===== src/rtl/redmule_z_pingpong.sv =====
// redmule_z_pingpong: two-bank Z row collector that drains completed tiles as a valid/ready stream with a per-tile byte strobe
// Ports: clk_i/rst_i/clear_i (sync, active-high); in_valid_i/in_data_i/in_ready_o row input;
//   cfg_rows_i/cfg_strb_i tile shape, latched on the first row of a bank;
//   z_valid_o/z_data_o/z_strb_o/z_ready_i beat output; tile_done_o last-beat pulse; busy_o; perf_stall_o.
// Build option: define REDMULE_ZBUF_PERF_EN to enable the saturating stall counter on perf_stall_o.
module redmule_z_pingpong #(
  parameter int DW    = 256,
  parameter int DEPTH = 8
) (
  input  logic                       clk_i,
  input  logic                       rst_i,
  input  logic                       clear_i,
  input  logic                       in_valid_i,
  input  logic [DW-1:0]              in_data_i,
  output logic                       in_ready_o,
  input  logic [$clog2(DEPTH+1)-1:0] cfg_rows_i,
  input  logic [DW/8-1:0]            cfg_strb_i,
  output logic                       z_valid_o,
  output logic [DW-1:0]              z_data_o,
  output logic [DW/8-1:0]            z_strb_o,
  input  logic                       z_ready_i,
  output logic                       tile_done_o,
  output logic                       busy_o,
  output logic [31:0]                perf_stall_o
);
  localparam int RW = $clog2(DEPTH+1);
  localparam int PW = $clog2(DEPTH);
  typedef enum logic [1:0] {EMPTY, FILLING, FULL} bank_state_e;
  bank_state_e state_q [2];
  bank_state_e state_d [2];
  logic [DW-1:0] mem [2][DEPTH];
  logic [RW-1:0] rows_q [2];
  logic [DW/8-1:0] strb_q [2];
  logic wr_bank, rd_bank;
  logic [PW-1:0] wr_ptr, rd_ptr;
  logic [RW-1:0] cfg_rows, wr_rows;
  logic wr_fire, rd_fire, wr_last, rd_last, wr_first;
  logic soft_rst;
  assign soft_rst = rst_i | clear_i;
  assign cfg_rows = (cfg_rows_i == '0 || cfg_rows_i > RW'(DEPTH)) ? RW'(DEPTH) : cfg_rows_i;
  assign wr_first = state_q[wr_bank] == EMPTY;
  // the first row of a tile sees the live config, later rows the latched count
  assign wr_rows = wr_first ? cfg_rows : rows_q[wr_bank];
  assign in_ready_o = state_q[wr_bank] != FULL;
  assign wr_fire = in_valid_i & in_ready_o;
  assign wr_last = RW'(wr_ptr) == wr_rows - RW'(1);
  assign z_valid_o = state_q[rd_bank] == FULL;
  assign z_data_o = mem[rd_bank][rd_ptr];
  assign z_strb_o = strb_q[rd_bank];
  assign rd_fire = z_valid_o & z_ready_i;
  assign rd_last = RW'(rd_ptr) == rows_q[rd_bank] - RW'(1);
  assign tile_done_o = rd_fire & rd_last;
  assign busy_o = state_q[0] != EMPTY || state_q[1] != EMPTY;
  // a write needs a non-FULL bank and a read a FULL one, so they never hit the same bank
  always_comb begin
    state_d = state_q;
    if (wr_fire) state_d[wr_bank] = wr_last ? FULL : FILLING;
    if (tile_done_o) state_d[rd_bank] = EMPTY;
  end
  always_ff @(posedge clk_i) begin
    if (soft_rst) begin
      state_q[0] <= EMPTY;
      state_q[1] <= EMPTY;
      wr_bank <= 1'b0;
      rd_bank <= 1'b0;
      wr_ptr <= '0;
      rd_ptr <= '0;
    end else begin
      state_q <= state_d;
      if (wr_fire) begin
        wr_ptr <= wr_last ? '0 : wr_ptr + PW'(1);
        if (wr_last) wr_bank <= ~wr_bank;
      end
      if (rd_fire) begin
        rd_ptr <= rd_last ? '0 : rd_ptr + PW'(1);
        if (rd_last) rd_bank <= ~rd_bank;
      end
    end
  end
  always_ff @(posedge clk_i) begin
    if (wr_fire) begin
      mem[wr_bank][wr_ptr] <= in_data_i;
      if (wr_first) begin
        rows_q[wr_bank] <= cfg_rows;
        strb_q[wr_bank] <= cfg_strb_i;
      end
    end
  end
`ifdef REDMULE_ZBUF_PERF_EN
  logic [31:0] perf_q;
  logic [1:0] perf_inc;
  logic [32:0] perf_sum;
  assign perf_inc = 2'(z_valid_o & ~z_ready_i) + 2'(in_valid_i & ~in_ready_o);
  assign perf_sum = {1'b0, perf_q} + 33'(perf_inc);
  always_ff @(posedge clk_i) begin
    if (soft_rst) perf_q <= '0;
    else perf_q <= perf_sum[32] ? '1 : perf_sum[31:0];
  end
  assign perf_stall_o = perf_q;
`else
  assign perf_stall_o = '0;
`endif
endmodule

===== config.mk =====
export PLATFORM = ihp-sg13g2
export DESIGN_NAME = redmule_z_pingpong
export DESIGN_NICKNAME = d
export VERILOG_FILES = /design/src/rtl/redmule_z_pingpong.sv
export SDC_FILE = /design/constraint.sdc
export NUM_CORES = 2
export LEC_CHECK = 0
export CAP_MARGIN = 20
export CELL_PAD_IN_SITES_DETAIL_PLACEMENT = 0
export CELL_PAD_IN_SITES_GLOBAL_PLACEMENT = 1
export CORE_ASPECT_RATIO = 2
export CORE_UTILIZATION = 50
export DETAILED_ROUTE_END_ITERATION = 12
export DONT_BUFFER_PORTS = 1
export PLACE_DENSITY = 0.85
export RECOVER_POWER = 25
export SYNTH_ARGS = -nofsm -noshare
export SYNTH_HDL_FRONTEND = slang
export SYNTH_MEMORY_MAX_BITS = 65536
export SYNTH_SLANG_ARGS = --single-unit

===== constraint.sdc =====
create_clock -name clk_i -period 1.3 [get_ports clk_i]
set_input_delay 0.26 -clock clk_i [delete_from_list [all_inputs] [get_ports clk_i]]
set_output_delay 0.26 -clock clk_i [all_outputs]
set_load 0.01 [all_outputs]

==> summary.txt <==
Outcome
  – Status: finished, violations left
  – Violated checks: fanout limit, setup timing

Synth
  – Synth Cell Area: 354000 um2
  – Synth unique cells: 39
  – Register area share after synthesis: between 50 and 60%
  – Syn_area_per_cell: 29.4 um2
  – Compound-Gate Fraction of Synth Area: under 10%
  – Yosys reg bits: between 4000 and 5000
  – Post-synthesis xor/xnor area fraction: less than 1%
  – Mux cell area share after synthesis: 33.7%
  – Simple-gate share of the synthesized area: less than 1%
  – Largest family of logic cells by synthesized area: multiplexers
  – Yosys warns: 1
  – Top FF cell, synth: dfrbpq_1
  – Cell count after synthesis: roughly 12000

Place
  – Routability Congestion: 0.503
  – Port-buffer cells: 0
  – Final HPWL DP: between 500 and 600 mm

CTS
  – Clock root cell: buf_16
  – Clock Path Buffers: 4
  – Sink Count: 4182
  – Latest clock arrival within the worst-skew pair: between 0.5 and 0.6 ns
  – Clock H-tree levels: 7
  – TritonCTS buffer count: between 600 and 700
  – CTS tree: done
  – Clock slew at reported path FFs: approximately 0.030 ns

Timing
  – Worst-Margin Slew: between 0.5 and 0.6 ns
  – Slew HR: between 70% and 80%
  – Slack of the critical path: -1.21 ns
  – Max Freq: 0.398 GHz
  – Max-fanout violation count: 8
  – Final setup viols: approximately 4400
  – Pins Over Slew Limit: 0
  – Final worst-path cycle share: 193%
  – RSZ-0062 raised after global routing: yes
  – Final Hold Fails: 0
  – Worst Skew: approximately 0.042 ns
  – Fin crit period: 2.51 ns

Drt
  – Total Wirelength: 763 mm
  – DRC viols: 0
  – Routed vias/inst: between 6 and 7
  – DR iter-0 viols: 6440
  – Post-route ant nets: 0
  – Detailed Routing Iterations Pass 1: 5
  – Wire per inst: 40.7 um
  – DR vias: roughly 120k

Power and ir drop
  – Tot Pwr: between 300000 and 400000 uW
  – Pleak: 20.1 uW
  – Power Density: 730 nW/um2
  – IR Drop Worst-Case VDD: ~29000 uV

Floorplan
  – Die Wd: roughly 630 um
  – Placeable Area: between 700000 and 800000 um2
  – I/O pins: between 600 and 700
  – # Taps: 0
  – DIE HEIGHT: between 1 and 1.5 mm
  – Die area: a little under 800000 um2
  – Initial Util: between 50 and 60%
  – # rows: 314

Setup path
  – Setup crit start kind: flop
  – CP max FO: 4
  – R2r startpoint: state_q[0]$_SDFF_PP0_
  – Critical Path Sink Type: output port
  – Crit path to: z_data_o[95]
  – Crit path kind: flop to output port
  – R2r setup slk: -0.73 ns
  – R2R Path End: mem[1][796]$_DFFE_PP_
  – Critical path data required time: about 1.0 ns
  – Reg2Reg Depth: 11
  – Crit path DAT: 2.25 ns
  – Crit path launch: rd_ptr[1]$_SDFFE_PP0P_

Global routing
  – GR Overflow Total: 0
  – Initial antenna violation count: 54
  – First-pass GRT wire length: approximately 1100 mm
  – Largest net degree at the start of global routing: 17
  – Vias in the first global route: 121000
  – Tot GR Track Use: a little under an eighth

Cells and area
  – Final Util: approximately 64%
  – Final-stage net count: 19000
  – Fill cells: just under 30000
  – Commonest cells after routing, fill and taps aside: mux2_1 (4496), tiehi (4182), dfrbpq_1 (4179)
  – Commonest non-fill, non-tap cell in the layout: mux2_1
  – Share of layout cells above drive strength 1: between 10% and 20%
  – Area delta synth->final: 28.0%

Min path
  – Min-Delay Path Class: input pin to flop
  – Hold depth: 2

Flow run
  – Max Cap Violations: 0
==> worst max-delay path: stages, from the launching register on <==
cell and delay [ns]:
dfrbpq_2 0.20, buf_16 0.09, buf_16 0.08, and2_2 0.12
buf_16 0.10, buf_16 0.08, a221oi_1 0.43, a22oi_1 0.35
buf_8 0.16, buf_8 0.08
==> per-layer routing <==
layer / routed length, um / global-route usage (%) / up-vias
Metal5: 615 / 0 / -
Metal4: 22100 / 0.365 / 91
Metal3: 306000 / 17.4 / 2141
Metal2: 434000 / 31.1 / 55800
Metal1: - / - / 58300
==> synthesized netlist by cell type (all sizes together) (5+ instances only) <==
cell / n / area, um2
mux2: 4497 / 81600
dfrbpq: 4182 / 205000
buf: 1463 / 20600
mux4: 989 / 37700
nand2: 167 / 1220
o21ai: 163 / 1480
nand2b: 160 / 1460
a221oi: 150 / 2180
a22oi: 146 / 1580
nor2: 26 / 192
nand3: 14 / 127
and2: 12 / 109
a21oi: 10 / 102
nor2b: 9 / 81.6
nor3: 8 / 79.8
nand3b: 7 / 88.9
inv: 6 / 43.5
xnor2: 5 / 72.6
==> per-stage QoR <==
| stage | worst slack, ns | hold WS [ns] | instance area [um2] | TNS [ns] | cells |
|---|---|---|---|---|---|
| after CTS | -1.61 | 0.0124 | 445000 | -1771.23 | 18100 |
| after global placement | -0.922 | 0.307 | 402000 | -1056.00 | 16900 |
| after floorplan | -0.0551 | 0.298 | 385000 | -43.72 | 16200 |
| final | -1.21 | 0.272 | 453000 | -1282.03 | 18800 |
| after detailed placement | -0.919 | 0.309 | 402000 | -1164.86 | 16900 |
| after global routing | -1.74 | -0.00489 | 453000 | -2180.67 | 18800 |
==> final cells by class <==
type / instances / area, um2 / area share [%]
clock inverters: 2 / 10.9 / 0.00240
diodes: 7 / 38.1 / 0.00841
inverters: 6 / 43.5 / 0.00961
repair buffers: 3209 / 53800 / 11.9
tie cells: 4214 / 30600 / 6.75
flip-flops and latches: 4182 / 205000 / 45.2
multi-input cells: 6382 / 128000 / 28.3
clock buffers: 777 / 35200 / 7.78
==> repair_timing <==
| action | 4_1_cts | 5_1_grt |
|---|---|---|
| endpoints found under the hold margin | 4182 | 117 |
| setup endpoints to repair | 4429 | 4444 |
| hold buffers | 330 | 117 |
| cloned | 0 | 0 |
| setup buffers | 51 | 43 |
| pin swaps | 146 | 99 |
| resized for setup | 267 | 145 |
==> cell families (layout without fill, tap and decap cells) <==
group,after synthesis,count (layout)
AO/OA/AOI/OAI,472,472
multiplexers,5486,5486
flip-flops,4182,4182
other,2,4221
buffers and inverters,1469,3994
XOR/XNOR,8,8
AND/OR/NAND/NOR,416,416
==> power by group <==
| part | switching (uW) | internal [uW] |
|---|---|---|
| sequential | 2340 | 183000 |
| combinational | 7890 | 9510 |
| clock | 41800 | 86600 |
| total | 52100 | 279000 |
==> worst min-delay path by stage <==
stage	start	end	slack, ns
after global routing	in_data_i[12]	mem[1][524]$_DFFE_PP_	-0.005
after detailed placement	mem[0][1067]$_DFFE_PP_	mem[0][1067]$_DFFE_PP_	0.31
after global placement	mem[0][500]$_DFFE_PP_	mem[0][500]$_DFFE_PP_	0.31
final	in_data_i[130]	mem[1][1666]$_DFFE_PP_	0.27
after floorplan	mem[0][1029]$_DFFE_PP_	mem[0][1029]$_DFFE_PP_	0.30
after CTS	rst_i	flop	0.01
==> sequential cells by signal, indices dropped and copies added, names as in the netlist, named ones only <==
register and count:
wr_bank 1, wr_ptr 3, state_q 4, strb_q 64, rows_q 8, rd_ptr 3
mem 4096, rd_bank 1
No activity file was read; power rests on OpenSTA's default activity.
